**src/rtl/fifo_pop_ctrl_pkg.sv**
```systemverilog
// ---------------------------------------------------------------------------
// fifo_pop_ctrl_pkg
// Shared definitions for the FIFO pop controller:
//   - default data and counter widths
//   - read FSM state encoding (IDLE: no read in flight, WAIT: one in flight)
//   - slot_free(): decides whether one more FIFO read fits in the buffer
// ---------------------------------------------------------------------------
package fifo_pop_ctrl_pkg;

    localparam int DATA_WIDTH_DEF = 4;
    localparam int CNT_WIDTH_DEF  = 8;

    typedef enum logic {
        IDLE = 1'b0,
        WAIT = 1'b1
    } rd_state_e;

    // True when buffered words plus the in-flight word leave room for one more.
    // A word leaving downstream on this same edge frees its slot, so a new read
    // may be issued in that cycle; this is what sustains one word per cycle.
    function automatic logic slot_free(input logic [1:0] occ,
                                       input logic       inflight,
                                       input logic       accept);
        logic [2:0] used_s;
        logic [2:0] limit_s;
        used_s  = {1'b0, occ} + {2'b00, inflight};
        limit_s = 3'd2 + {2'b00, accept};
        return (used_s < limit_s);
    endfunction

endpackage

```
**src/rtl/fifo_pop_ctrl_skid_buf2.sv**
```systemverilog
// ---------------------------------------------------------------------------
// skid_buf2
// Two-entry in-order output buffer.
//   clk, rst : clock, synchronous active-high reset (clears contents to 0)
//   push     : capture din at the rising edge
//   pop      : drop the oldest word at the rising edge
//   din      : word to capture
//   dout     : oldest buffered word (holds its value until popped)
//   count    : number of buffered words (0..2)
// A push and pop on the same edge keeps the count and preserves order.
// ---------------------------------------------------------------------------
module skid_buf2 import fifo_pop_ctrl_pkg::*; #(
    parameter int DATA_WIDTH = DATA_WIDTH_DEF
) (
    input  logic                  clk,
    input  logic                  rst,
    input  logic                  push,
    input  logic                  pop,
    input  logic [DATA_WIDTH-1:0] din,
    output logic [DATA_WIDTH-1:0] dout,
    output logic [1:0]            count
);

    logic [DATA_WIDTH-1:0] head_r;
    logic [DATA_WIDTH-1:0] tail_r;
    logic [1:0]            count_r;
    logic [DATA_WIDTH-1:0] head_nxt_s;
    logic [DATA_WIDTH-1:0] tail_nxt_s;
    logic [1:0]            count_nxt_s;
    logic                  pop_s;
    logic                  push_s;

    // Next-state for the two slots: head is always the oldest word.
    always_comb begin
        pop_s       = pop && (count_r != 2'd0);
        push_s      = push && ((count_r != 2'd2) || pop_s);
        head_nxt_s  = head_r;
        tail_nxt_s  = tail_r;
        count_nxt_s = count_r;
        case ({push_s, pop_s})
            2'b01: begin
                head_nxt_s  = tail_r;
                count_nxt_s = count_r - 2'd1;
            end
            2'b10: begin
                if (count_r == 2'd0) begin
                    head_nxt_s = din;
                end else begin
                    tail_nxt_s = din;
                end
                count_nxt_s = count_r + 2'd1;
            end
            2'b11: begin
                if (count_r == 2'd1) begin
                    head_nxt_s = din;
                end else begin
                    head_nxt_s = tail_r;
                    tail_nxt_s = din;
                end
            end
            default: begin
                count_nxt_s = count_r;
            end
        endcase
    end

    // Slot and count registers.
    always_ff @(posedge clk) begin
        if (rst) begin
            head_r  <= {DATA_WIDTH{1'b0}};
            tail_r  <= {DATA_WIDTH{1'b0}};
            count_r <= 2'd0;
        end else begin
            head_r  <= head_nxt_s;
            tail_r  <= tail_nxt_s;
            count_r <= count_nxt_s;
        end
    end

    assign dout  = head_r;
    assign count = count_r;

endmodule

```
**src/rtl/fifo_pop_ctrl.sv**
```systemverilog
// ---------------------------------------------------------------------------
// fifo_pop_ctrl
// Drains a FIFO with one-cycle read latency into a 2-entry output buffer and
// presents words downstream with a valid/ready handshake.
//   clk, rst   : clock, synchronous active-high reset
//   en         : allow new FIFO reads
//   buf_empty  : FIFO empty flag (registered in the FIFO)
//   buf_out    : FIFO read data, valid the cycle after a sampled rd_en
//   rd_en      : FIFO pop request (combinational)
//   data_out   : oldest buffered word
//   valid_out  : data_out holds a word
//   ready_in   : downstream accepts data_out when valid_out is high
//   pop_count  : words delivered downstream since reset (wraps)
// ---------------------------------------------------------------------------
module fifo_pop_ctrl import fifo_pop_ctrl_pkg::*; #(
    parameter int DATA_WIDTH = DATA_WIDTH_DEF,
    parameter int CNT_WIDTH  = CNT_WIDTH_DEF
) (
    input  logic                  clk,
    input  logic                  rst,
    input  logic                  en,
    input  logic                  buf_empty,
    input  logic [DATA_WIDTH-1:0] buf_out,
    output logic                  rd_en,
    output logic [DATA_WIDTH-1:0] data_out,
    output logic                  valid_out,
    input  logic                  ready_in,
    output logic [CNT_WIDTH-1:0]  pop_count
);

    rd_state_e            state_r;
    rd_state_e            state_nxt_s;
    logic [1:0]           occ_s;
    logic                 accept_s;
    logic                 capture_s;
    logic [CNT_WIDTH-1:0] pop_count_r;

    assign valid_out = (occ_s != 2'd0);
    assign accept_s  = valid_out && ready_in;
    // The word requested on the previous edge is on buf_out while in WAIT.
    assign capture_s = (state_r == WAIT);

    // FIFO read request; never while in reset or while the FIFO is empty.
    always_comb begin
        rd_en = 1'b0;
        if (!rst && en && !buf_empty) begin
            rd_en = slot_free(occ_s, capture_s, accept_s);
        end else begin
            rd_en = 1'b0;
        end
    end

    // Read FSM next state: WAIT exactly when a read was just issued.
    always_comb begin
        state_nxt_s = state_r;
        case (state_r)
            IDLE: begin
                if (rd_en) begin
                    state_nxt_s = WAIT;
                end else begin
                    state_nxt_s = IDLE;
                end
            end
            WAIT: begin
                if (rd_en) begin
                    state_nxt_s = WAIT;
                end else begin
                    state_nxt_s = IDLE;
                end
            end
            default: begin
                state_nxt_s = IDLE;
            end
        endcase
    end

    // Read FSM state register; reset drops any word still in flight.
    always_ff @(posedge clk) begin
        if (rst) begin
            state_r <= IDLE;
        end else begin
            state_r <= state_nxt_s;
        end
    end

    // Downstream transfer counter, wraps naturally at 2^CNT_WIDTH.
    always_ff @(posedge clk) begin
        if (rst) begin
            pop_count_r <= {CNT_WIDTH{1'b0}};
        end else if (accept_s) begin
            pop_count_r <= pop_count_r + {{(CNT_WIDTH-1){1'b0}}, 1'b1};
        end else begin
            pop_count_r <= pop_count_r;
        end
    end

    assign pop_count = pop_count_r;

    skid_buf2 #(
        .DATA_WIDTH (DATA_WIDTH)
    ) u_skid_buf2 (
        .clk   (clk),
        .rst   (rst),
        .push  (capture_s),
        .pop   (accept_s),
        .din   (buf_out),
        .dout  (data_out),
        .count (occ_s)
    );

endmodule

```
**config.mk**
```make
export PLATFORM = ihp-sg13g2
export DESIGN_NAME = fifo_pop_ctrl
export DESIGN_NICKNAME = d
export VERILOG_FILES = /design/src/rtl/fifo_pop_ctrl_pkg.sv /design/src/rtl/fifo_pop_ctrl_skid_buf2.sv /design/src/rtl/fifo_pop_ctrl.sv
export SDC_FILE = /design/constraint.sdc
export NUM_CORES = 1
export LEC_CHECK = 0
export ABC_CLOCK_PERIOD_IN_PS = 1100
export BUFFER_PORTS_ARGS = -buffer_cell sg13g2_buf_4
export CORE_AREA = 25 25 88 91
export CTS_CLUSTER_SIZE = 6
export DETAILED_ROUTE_END_ITERATION = 7
export DIE_AREA = 0 0 113 116
export PLACE_DENSITY = 0.72
export SLEW_MARGIN = 40
export SYNTH_ARGS = -nofsm -noshare
export SYNTH_HDL_FRONTEND = slang
export SYNTH_SLANG_ARGS = --single-unit
```
**constraint.sdc**
```tcl
create_clock -name clk -period 1.1 [get_ports clk]
set_input_delay 0.33 -clock clk [delete_from_list [all_inputs] [get_ports clk]]
set_output_delay 0.33 -clock clk [all_outputs]
set_load 0.02 [all_outputs]
```
==> metrics.md, run 1 <==
| Metric | Value |
|---|---|
| Crit Path Category | `register to primary output` |
| # hold bufs at CTS | `0` |
| Largest family of logic cells by synthesized area | `simple AND/OR/NAND/NOR gates` |
| Clock skew | `0.00863 ns` |
| Critical path arrival | `0.86 ns` |
| Max-fanout violation count | `0` |
| Final worst setup slack | `-0.0853 ns` |
| Grt ovf | `0` |
| Die area | `0.0131 mm²` |
| Ant diodes | `0` |
| Final Hold Vio Count | `0` |
| Clock transition at path regs | `0.06 ns` |
| Outcome | `finished with violations` |
| Largest net degree at the start of global routing | `9` |
| Num rows | `17` |
| YS warnings | `1` |
| Total CTS buffers | `5` |
| Critical Path RT | `0.77 ns` |
| Leak | `0.110 µW` |
| FF/Latch Area | `936 µm²` |
| Routed WL | `3.36 mm` |
| Switch Pwr | `212 µW` |
| First-pass GRT wire length | `~5.8 mm` |
| N_taps | `0` |
| VDD IR max | `3.05 mV` |
| GRT Max-Usage Layer | `Metal2` |
| Setup Total Neg Slack | `-0.0853 ns` |
| Multiplexer share of the synthesized area | `4.84%` |
| Period minus WS final | `1.19 ns` |
| Max Cap Viol | `0` |
| Fillers | `222` |
| Die W | `approximately 110 µm` |
| CTS root buffer | `buf_2` |
| PortBufs | `22` |
| Failing checks | `negative setup slack` |
| Fmax | `844 MHz` |
| Final cell count without fillers | `about 160` |
| Post-Syn Instances | `107` |
| I/O pins | `23` |
| Synth Area per Inst | `17.5 µm²` |
| CP Launch Type | `register` |
| Compound-gate portion of the synthesized area | `between 8 and 9%` |
| Core area | `~0.0040 mm²` |
| Ys flop type | `dfrbpq_1` |
| Hold Path Class | `primary input to register` |
| Iter 0 DRT Violations | `54` |
| Period utilization | `108%` |
| Metal3 Usage GRT | `5.85%` |
| Most frequent cells in the layout | `buf_4 (23), tiehi (19), dfrbpq_1 (16)` |
| HPWL Detailed | `2.74 mm` |
| Final Cell Area | `0.00245 mm²` |
| Final net count | `174` |
| Internal power | `1100 µW` |
| Global Route Metal4 Usage | `0%` |
| Clock latency on the worst-skew pair | `0.20 ns` |
| Simple-gate share of the synthesized area | `roughly a quarter` |
| CP Capture Type | `primary output` |
| Vias in the first global route | `about 900` |
| CTS H-Tree Depth | `2` |
| CTS tree | `built` |
| Clock sinks | `19` |
| Reg power frac | `72.9%` |
| Clk network pwr share | `between 10% and 20%` |
| Total GRT Usage | `4.06%` |
| Die height | `116 µm` |
| Share of the yosys chip area belonging to registers | `between 40% and 50%` |
| Share of cells above drive strength 1 | `25.0%` |
| Sw Share | `16.2%` |
| Metal2 usage | `10.9%` |
| Via density | `4.97` |
| XOR/XNOR Fraction of Synth Area | `6.20%` |
| Slew @ Worst Pin | `0.250 ns` |
| Initial antenna violation count | `0` |
| Detail Route Antenna Nets | `0` |
| Post-DR wirelength/cell | `20.5 µm` |
| Synth cell types | `27` |
| Logic gate share of total power | `~8.5%` |
| Register bit total from synthesis | `19` |
| Leading cell type in the layout, fill and taps excluded | `buf_4` |
| DRC | `0` |
| RSZ-0062 raised after global routing | `true` |
| Synthesis-to-finish area growth | `30.8%` |
| Max Root-Sink Buffers | `2` |
| Post-placement cell count | `156` |
| Mapped Area | `~0.0019 mm²` |
| PwrDens | `534 mW/mm²` |
| Slew HR | `around nine tenths` |
| Initial Utilization | `46.7%` |
| Pre-antenna DRT Iters | `4` |
| Final slew viol count | `0` |
| DP Worst Slack | `-0.0850 ns` |
| DR vias | `between 800 and 900` |
| Crit path max fanout | `3` |
| Placed instance area | `0.00236 mm²` |
| Area taken by multi-input logic gates | `822 µm²` |
| Final Wtd Congestion | `0.488` |
| # setup viols final | `1` |
==> Yosys cell counts, types with 2 or more instances <==
cell type / n / area share (%)
a21oi_1: 4 / 1.9
a221oi_1: 3 / 2.3
and2_1: 5 / 2.4
dfrbpq_1: 19 / 50
inv_1: 9 / 2.6
mux2_1: 5 / 4.8
nand2_1: 2 / 0.78
nand2b_1: 5 / 2.4
nand3_1: 3 / 1.5
nor2_1: 12 / 4.7
nor2b_1: 4 / 1.9
nor3_1: 4 / 1.9
nor4_1: 3 / 1.7
nor4_2: 2 / 2.3
o21ai_1: 8 / 3.9
or2_1: 2 / 0.97
xnor2_1: 5 / 3.9
xor2_1: 3 / 2.3
==> repair_timing <==
action,in CTS,in global routing
resized for setup,3,4
setup endpoints to repair,2,3
setup buffers,0,2
pin swaps,0,2
==> sequential cells by signal (all words and copies together) (netlist names) <==
signal and flops:
u_skid_buf2.count 2, u_skid_buf2.dout 4, pop_count 8, capture_s 1
u_skid_buf2.tail_r 4
==> cell type report <==
type | instances | share of cell area [%]
clock buffers | 5 | 1.85
clock inverters | 1 | 0.222
inverters | 9 | 2.00
multi-input cells | 74 | 33.6
flip-flops and latches | 19 | 38.2
tie cells | 19 | 5.63
repair buffers | 37 | 18.5
==> worst max-delay path: stages (launching register included) <==
cell	delay, ns
dfrbpq_2	0.20
nand2b_2	0.11
a21oi_2	0.07
nor2_2	0.05
nor4_2	0.09
buf_4	0.13
==> power by group through the flow <==
stage	logic, µW	clock network (µW)	registers, µW
after global routing	126	289	951
after global placement	107	0	968
after detailed placement	109	0	968
final	112	242	953
after floorplan	52.6	0	975
after CTS	110	251	952
==> kinds of logic (layout without fill, tap and decap cells) <==
kind of cell / Yosys count / count (layout)
buf+inv: 13 / 52
mux: 5 / 5
other cells: 1 / 19
xor+xnor: 8 / 8
simple gates: 46 / 46
flops: 19 / 19
compound gates: 15 / 15
==> per-stage QoR <==
step | total power [µW] | hold slack (ns) | utilization (%)
6_report | 1310 | 0.273 | 61.1
5_1_grt | 1370 | 0.244 | 61.1
4_1_cts | 1310 | 0.269 | 60.3
3_5_place_dp | 1080 | 0.300 | 58.7
3_3_place_gp | 1080 | 0.296 | 58.7
2_1_floorplan | 1030 | 0.331 | -
==> layer usage <==
layer	wire (µm)	up-vias
Metal5	0	-
Metal3	1340	10
Metal1	-	470
Metal2	2000	335
Metal4	23	0
==> worst paths after layout <==
path                            depth (start not counted)  slack (ns)                     to            startpoint
worst max register to register                          6        0.10  u_skid_buf2.tail_r[1]  u_skid_buf2.count[0]
worst max-delay path                                    5       -0.09                  rd_en             capture_s
worst min-delay path                                    2        0.27              capture_s             buf_empty
worst min register to register                          2        0.31    u_skid_buf2.dout[3]   u_skid_buf2.dout[3]
Note: power is estimated with default switching activity, not from simulation.
==> inputs of run 2 (changes only) <==
ABC_CLOCK_PERIOD_IN_PS = 1500   (was 1100)
clock period = 1.5 ns   (was 1.1 ns; I/O delays follow)
==> run 2 against run 1 <==
The flow now finishes without violations; sequential power is 27% lower; register-to-register slack better by 0.30 ns; sequential cell count stayed put; clock power is 26% lower; via count is 2.8% lower; critical path type is now primary input to primary output; critical path depth is 1 higher; final area is 4.4% lower; total power is 27% lower; combinational power is 34% lower; utilization is 2.7 points lower; clock skew is 0.00069 ns lower; largest power group unchanged.
==> metrics.md, run 2 (synthesized netlist as in run 1, its figures left out) <==
| Metric | Value |
|---|---|
| Grt ovf | `0 (unchanged)` |
| Initial antenna violation count | `0 (unchanged)` |
| Clock latency on the worst-skew pair | `0.20 ns (about the same)` |
| CP Capture Type | `primary output` |
| Leak | `0.114 µW (+3.7%)` |
| I/O pins | `23 (unchanged)` |
| Clk network pwr share | `18.8% (+0.3 points)` |
| Pre-antenna DRT Iters | `4 (unchanged)` |
| # setup viols final | `0 (-1)` |
| Via density | `5.11 (+2.8%)` |
| Final net count | `165 (-5.2%)` |
| Logic gate share of total power | `7.8% (-0.7 points)` |
| Max-fanout violation count | `0 (unchanged)` |
| Initial Utilization | `46.7% (unchanged)` |
| Largest net degree at the start of global routing | `9 (unchanged)` |
| Leading cell type in the layout, fill and taps excluded | `buf_4` |
| Overall Power | `954 µW (-27%)` |
| Die area | `0.0131 mm² (unchanged)` |
| Internal power | `797 µW (-27%)` |
| Metal4 wire length | `30 µm (+30%)` |
| CTS tree | `built` |
| Synthesis-to-finish area growth | `25.1%` |
| Most frequent cells in the layout | `buf_4 (22), dfrbpq_1 (19), tiehi (19)` |
| Period utilization | `96.6%` |
| Total CTS buffers | `5 (unchanged)` |
| DRC | `0 (unchanged)` |
| Max Cap Viol | `0 (unchanged)` |
| Post-DR wirelength/cell | `21.0 µm (+2.5%)` |
| Final Wtd Congestion | `0.490 (+0.37%)` |
| Clock transition at path regs | `0.06 ns (about the same)` |
| Crit path max fanout | `7 (+4)` |
| Slew @ Worst Pin | `0.314 ns (+0.0636 ns)` |
| Die W | `113 µm (unchanged)` |
| Core area | `0.00401 mm² (unchanged)` |
| Total GRT Usage | `3.87% (-0.19 points)` |
| Critical path arrival | `1.00 ns (+0.14 ns)` |
| Final slew viol count | `0 (unchanged)` |
| Outcome | `completed` |
| Reg power frac | `73.4% (+0.5 points)` |
| Setup Total Neg Slack | `0 ns (+0.0853 ns)` |
| Metal3 WL | `1.26 mm (-5.4%)` |
| RSZ-0062 raised after global routing | `false` |
| CP Launch Type | `primary input` |
| Final Hold Vio Count | `0 (unchanged)` |
| Vias in the first global route | `853 (-4.8%)` |
| Slew HR | `87.5% (-2.5 points)` |
| CTS H-Tree Depth | `2 (unchanged)` |
| PwrDens | `407 mW/mm² (-24%)` |
| Num rows | `17 (unchanged)` |
| Hold Path Class | `register to register` |
| Max Root-Sink Buffers | `2 (unchanged)` |
| VDD IR max | `2.67 mV (-12%)` |
| HPWL Detailed | `2.65 mm (-3.2%)` |
| Period minus WS final | `1.45 ns` |
| N_taps | `0 (unchanged)` |
| PortBufs | `22 (unchanged)` |
| Clock skew | `0.00794 ns (-0.000693 ns)` |
| Fmax | `690 MHz` |
| Top Metal Used | `Metal4` |
| Critical Path RT | `1.05 ns (+0.28 ns)` |
| DR vias | `792 (-2.8%)` |
| First-pass GRT wire length | `5.40 mm (-6.6%)` |
| Crit Path Category | `primary input to primary output` |
| Iter 0 DRT Violations | `55 (+1.9%)` |
| Ant diodes | `0 (unchanged)` |
| Sw Share | `16.4% (+0.20 points)` |
| WL Metal2 | `1.96 mm (-2.1%)` |
| Die height | `116 µm (unchanged)` |
| Switch Pwr | `156 µW (-26%)` |
| Routed WL | `3.26 mm (-3.2%)` |
| Detail Route Antenna Nets | `0 (unchanged)` |
| Max reg flops | `8 (unchanged)` |
| Share of cells above drive strength 1 | `20.6% (-4.4 points)` |
| Clock sinks | `19 (unchanged)` |
| CTS root buffer | `buf_2` |
[run 2: per-layer routing]
layer   global-route usage, %  up-vias
Metal1                      -      451
Metal2                   10.7      333
Metal3                   5.32        8
Metal4                      0        0
Metal5                      0        -
[run 2: final cells by class]
type / count / area [µm²]
Timing Repair Buffer: 28 / 363
Sequential cell: 19 / 931
Fill cell: 228 / 1670
Clock inverter: 1 / 5.44
Clock buffer: 5 / 45.4
Multi-Input combinational cell: 74 / 811
Inverter: 9 / 49.0
Tie cell: 19 / 138
[run 2: critical path, cell delays in order]
cell and delay, ns:
buf_4 0.08, nand2b_1 0.09, a21oi_2 0.08, nor2_1 0.06, nor4_2 0.10, buf_4 0.14
[run 2: through the flow]
stage	util (%)	area, µm²	std cells	setup slack [ns]	hold slack (ns)
after global routing	58.4	2340	155	0.00192	0.332
after floorplan	-	2000	125	0.0450	0.331
after CTS	58.0	2330	155	0.00493	0.313
final	58.4	2340	155	0.0509	0.307
after global placement	56.7	2280	149	0.0538	0.290
after detailed placement	56.7	2280	149	0.00407	0.294
[run 2: timing repair]
item,4_1_cts,5_1_grt
setup buffers,0,0
gates resized for setup,0,2
setup endpoints to repair,0,1
hold buffers,0,0
[run 2: power by group through the flow]
stage / clock network (µW) / registers, µW / logic, µW
finish: 180 / 700 / 74.4
global route: 209 / 699 / 82.9
CTS: 184 / 699 / 73.4
detailed placement: 0 / 711 / 73.1
global placement: 0 / 711 / 71.6
floorplan: 0 / 715 / 38.0
[run 2: path summary, 6_finish.rpt]
path	end	depth (start not counted)	slack [ns]	startpoint
max	rd_en	6	0.05	ready_in
max reg2reg	u_skid_buf2.dout[0]	5	0.40	u_skid_buf2.count[1]
min	u_skid_buf2.dout[3]	2	0.31	u_skid_buf2.dout[3]
min reg2reg	u_skid_buf2.dout[3]	2	0.31	u_skid_buf2.dout[3]
==> inputs of run 3 (changes only) <==
PLACE_DENSITY = 0.71   (was 0.72)
SYNTH_HIERARCHICAL = 1   (was not set)
==> run 3 against run 2 <==
Critical endpoint unchanged; non-clock buffer count is 1 higher; global-route usage down 0.094 points; sequential share of layout area fell by 0.24 points; wire length down 2.2%; highest routed layer unchanged; combinational power rose by 3.4%; critical path depth is the same; first-iteration DRC count down 38%; final area grew 0.62%; synthesized cell count is 4.7% higher; area after synthesis down 1.6%; register-to-register slack got worse by 0.13 ns; critical path type unchanged; clock-buffer cell count unchanged.
==> metrics.md, run 3 <==
| Metric | Value |
|---|---|
| Metal4 wire length | `96 µm (+220%)` |
| Clock sinks | `19 (unchanged)` |
| PwrDens | `404 mW/mm² (-0.76%)` |
| Pre-antenna DRT Iters | `4 (unchanged)` |
| # setup viols final | `0 (unchanged)` |
| Worst Hold Margin | `0.310 ns (+0.00244 ns)` |
| Routed WL | `3.19 mm (-2.2%)` |
| Share of cells above drive strength 1 | `18.5% (-2.1 points)` |
| R2R setup slack | `0.27 ns (-0.13 ns)` |
| Share of the yosys chip area belonging to registers | `50.5% (+0.78 points)` |
| YS warnings | `4 (+3)` |
| CTS root buffer | `buf_2` |
| CP Launch Type | `primary input` |
| Initial antenna violation count | `0 (unchanged)` |
| PortBufs | `22 (unchanged)` |
| Largest net degree at the start of global routing | `9 (unchanged)` |
| Count leader, synth | `dfrbpq_1` |
| Final Wtd Congestion | `0.482 (-1.8%)` |
| Setup Fix Bufs, Post-CTS | `0 (unchanged)` |
| I/O pins | `23 (unchanged)` |
| Leak | `0.114 µW (+0.55%)` |
| Period utilization | `95.8% (-0.86 points)` |
| Final net count | `172 (+4.2%)` |
| Initial Utilization | `46.0% (-0.72 points)` |
| Top Metal Used | `Metal4` |
| Core area | `0.00401 mm² (unchanged)` |
| Grt ovf | `0 (unchanged)` |
| Leading cell type in the layout, fill and taps excluded | `buf_4` |
| Ant diodes | `0 (unchanged)` |
| Max-fanout violation count | `0 (unchanged)` |
| Max incr delay on CP | `0.12 ns (-0.02 ns)` |
| Slew HR | `88.3% (+0.76 points)` |
| Detail Route Antenna Nets | `0 (unchanged)` |
| # hold bufs at CTS | `0 (unchanged)` |
| Period minus WS final | `1.44 ns (-0.0129 ns)` |
| Critical path arrival | `0.99 ns (about the same)` |
| Iter 0 DRT Violations | `34 (-38%)` |
| CTS tree | `built` |
| Final slew viol count | `0 (unchanged)` |
| Worst R2R Start | `u_skid_buf2/count[0]` |
| Metal3 WL | `1.23 mm (-2.9%)` |
| Post-Syn Instances | `112 (+4.7%)` |
| Max Cap Viol | `0 (unchanged)` |
| CP Capture Type | `primary output` |
| HPWL Detailed | `2.64 mm (-0.39%)` |
| Outcome | `completed` |
| CP cell instances | `buf_4 > inv_1 > o21ai_1 > nand3_1 > a21oi_1 > buf_4` |
| Overall Power | `952 µW (-0.14%)` |
| First-pass GRT wire length | `5.25 mm (-2.8%)` |
| DRC | `0 (unchanged)` |
| Max reg flops | `8 (unchanged)` |
| Die height | `116 µm (unchanged)` |
| Register bit total from synthesis | `19 (unchanged)` |
| Vias in the first global route | `877 (+2.8%)` |
| Synth Area per Inst | `16.5 µm² (-5.9%)` |
| Die area | `0.0131 mm² (unchanged)` |
| Clock latency on the worst-skew pair | `0.19 ns (about the same)` |
| Num rows | `17 (unchanged)` |
| Synthesis-to-finish area growth | `27.9%` |
| CTS resizes | `0 (unchanged)` |
| Mapped Area | `0.00184 mm² (-1.6%)` |
| Die W | `113 µm (unchanged)` |
| Total GRT Usage | `3.78% (-0.094 points)` |
| Synth area leaders | `dfrbpq_1 (50%), o21ai_1 (4.9%), xnor2_1 (4.7%)` |
| Most common cell on crit path | `buf_4` |
| Post-DR wirelength/cell | `19.7 µm (-6.4%)` |
| Top cells by count, synth | `dfrbpq_1 (19), inv_1 (11), nor2_1 (11), o21ai_1 (10)` |
| Hold Path Class | `register to register` |
| Synth area leader | `dfrbpq_1` |
| Most frequent cells in the layout | `buf_4 (22), dfrbpq_1 (19), tiehi (19)` |
| N_taps | `0 (unchanged)` |
| Critical Path RT | `1.05 ns (about the same)` |
| Final Hold Vio Count | `0 (unchanged)` |
| Ys flop type | `dfrbpq_1` |
| Fmax | `696 MHz (+0.90%)` |
| Setup Total Neg Slack | `0 ns (unchanged)` |
| Slowest CP cell | `buf_4` |
| Via density | `5.31 (+4.0%)` |
| Max Root-Sink Buffers | `2 (unchanged)` |
| Clock transition at path regs | `0.05 ns (about the same)` |
| Yosys top cell area share | `50.5% (+0.78 points)` |
| Crit path max fanout | `4 (-3)` |
| Slew @ Worst Pin | `0.294 ns (-0.0192 ns)` |
| DR vias | `861 (+8.7%)` |
| Clock skew | `0.00581 ns (-0.00213 ns)` |
| CTS H-Tree Depth | `2 (unchanged)` |
| Hold path startpoint | `u_skid_buf2/dout[2]` |
| Crit Path Category | `primary input to primary output` |
| WL Metal2 | `1.86 mm (-5.2%)` |
| Total CTS buffers | `5 (unchanged)` |
| VDD IR max | `2.54 mV (-4.7%)` |
| Worst Setup SP | `ready_in` |
| Synth cell types | `26 (-3.7%)` |
| RSZ-0062 raised after global routing | `false` |
run 3: cell types whose count changed after synthesis, sizes merged, moves of 2 or more:
cell   before  now
a21oi       4    6
nand2       2    4
inv         9   11
o21ai       8   10
nor4        5    3
buf         4    2
run 3: report_power, final:
part	switching [µW]	total, µW	internal [µW]
sequential	4.97	699	694
combinational	41.0	76.9	35.9
clock	108	176	68.2
run 3: cell families (layout without fill, tap and decap cells):
logic type	count (synthesis)	in the layout	share of synthesized area [%]
other	2	19	0.787
AND/OR/NAND/NOR	44	44	21.3
flip-flops	19	19	50.5
XOR/XNOR	9	9	7.09
AO/OA/AOI/OAI	21	21	11.5
buffers and inverters	13	46	4.92
multiplexers	4	4	3.94
run 3: metrics by stage:
stage | utilization, % | instances | cell area, µm² | setup WS [ns]
floorplan | - | 129 | 1970 | 0.106
global placement | 57.5 | 156 | 2310 | 0.0753
detailed placement | 57.5 | 156 | 2310 | 0.0298
CTS | 58.8 | 162 | 2360 | 0.0607
global route | 58.8 | 162 | 2360 | 0.0176
finish | 58.8 | 162 | 2360 | 0.0637
run 3: critical path, delay by kind of cell:
family / cells / cell delay (ns)
AOI/OAI and AO/OA: 2 / 0.19
buffers and inverters: 3 / 0.23
and+or+nand+nor: 1 / 0.11
run 3: layout make-up:
class,count,area (µm²)
clock buffer,5,45.4
clock inverter,1,5.44
fill,226,1650
inverter,11,59.9
multi-input combinational,78,807
sequential,19,931
tie,19,138
timing repair buffer,29,370
run 3: metal layers:
metal	global-route usage [%]	vias to the layer above
Metal1	-	474
Metal5	0	-
Metal4	0	0
Metal2	10.1	369
Metal3	5.46	18
run 3: final timing paths:
path	end	depth (start not counted)
setup / recovery	rd_en	6
setup reg to reg	u_skid_buf2/tail_r[1]	6
hold reg to reg	u_skid_buf2/dout[2]	2
hold / removal	u_skid_buf2/dout[2]	2
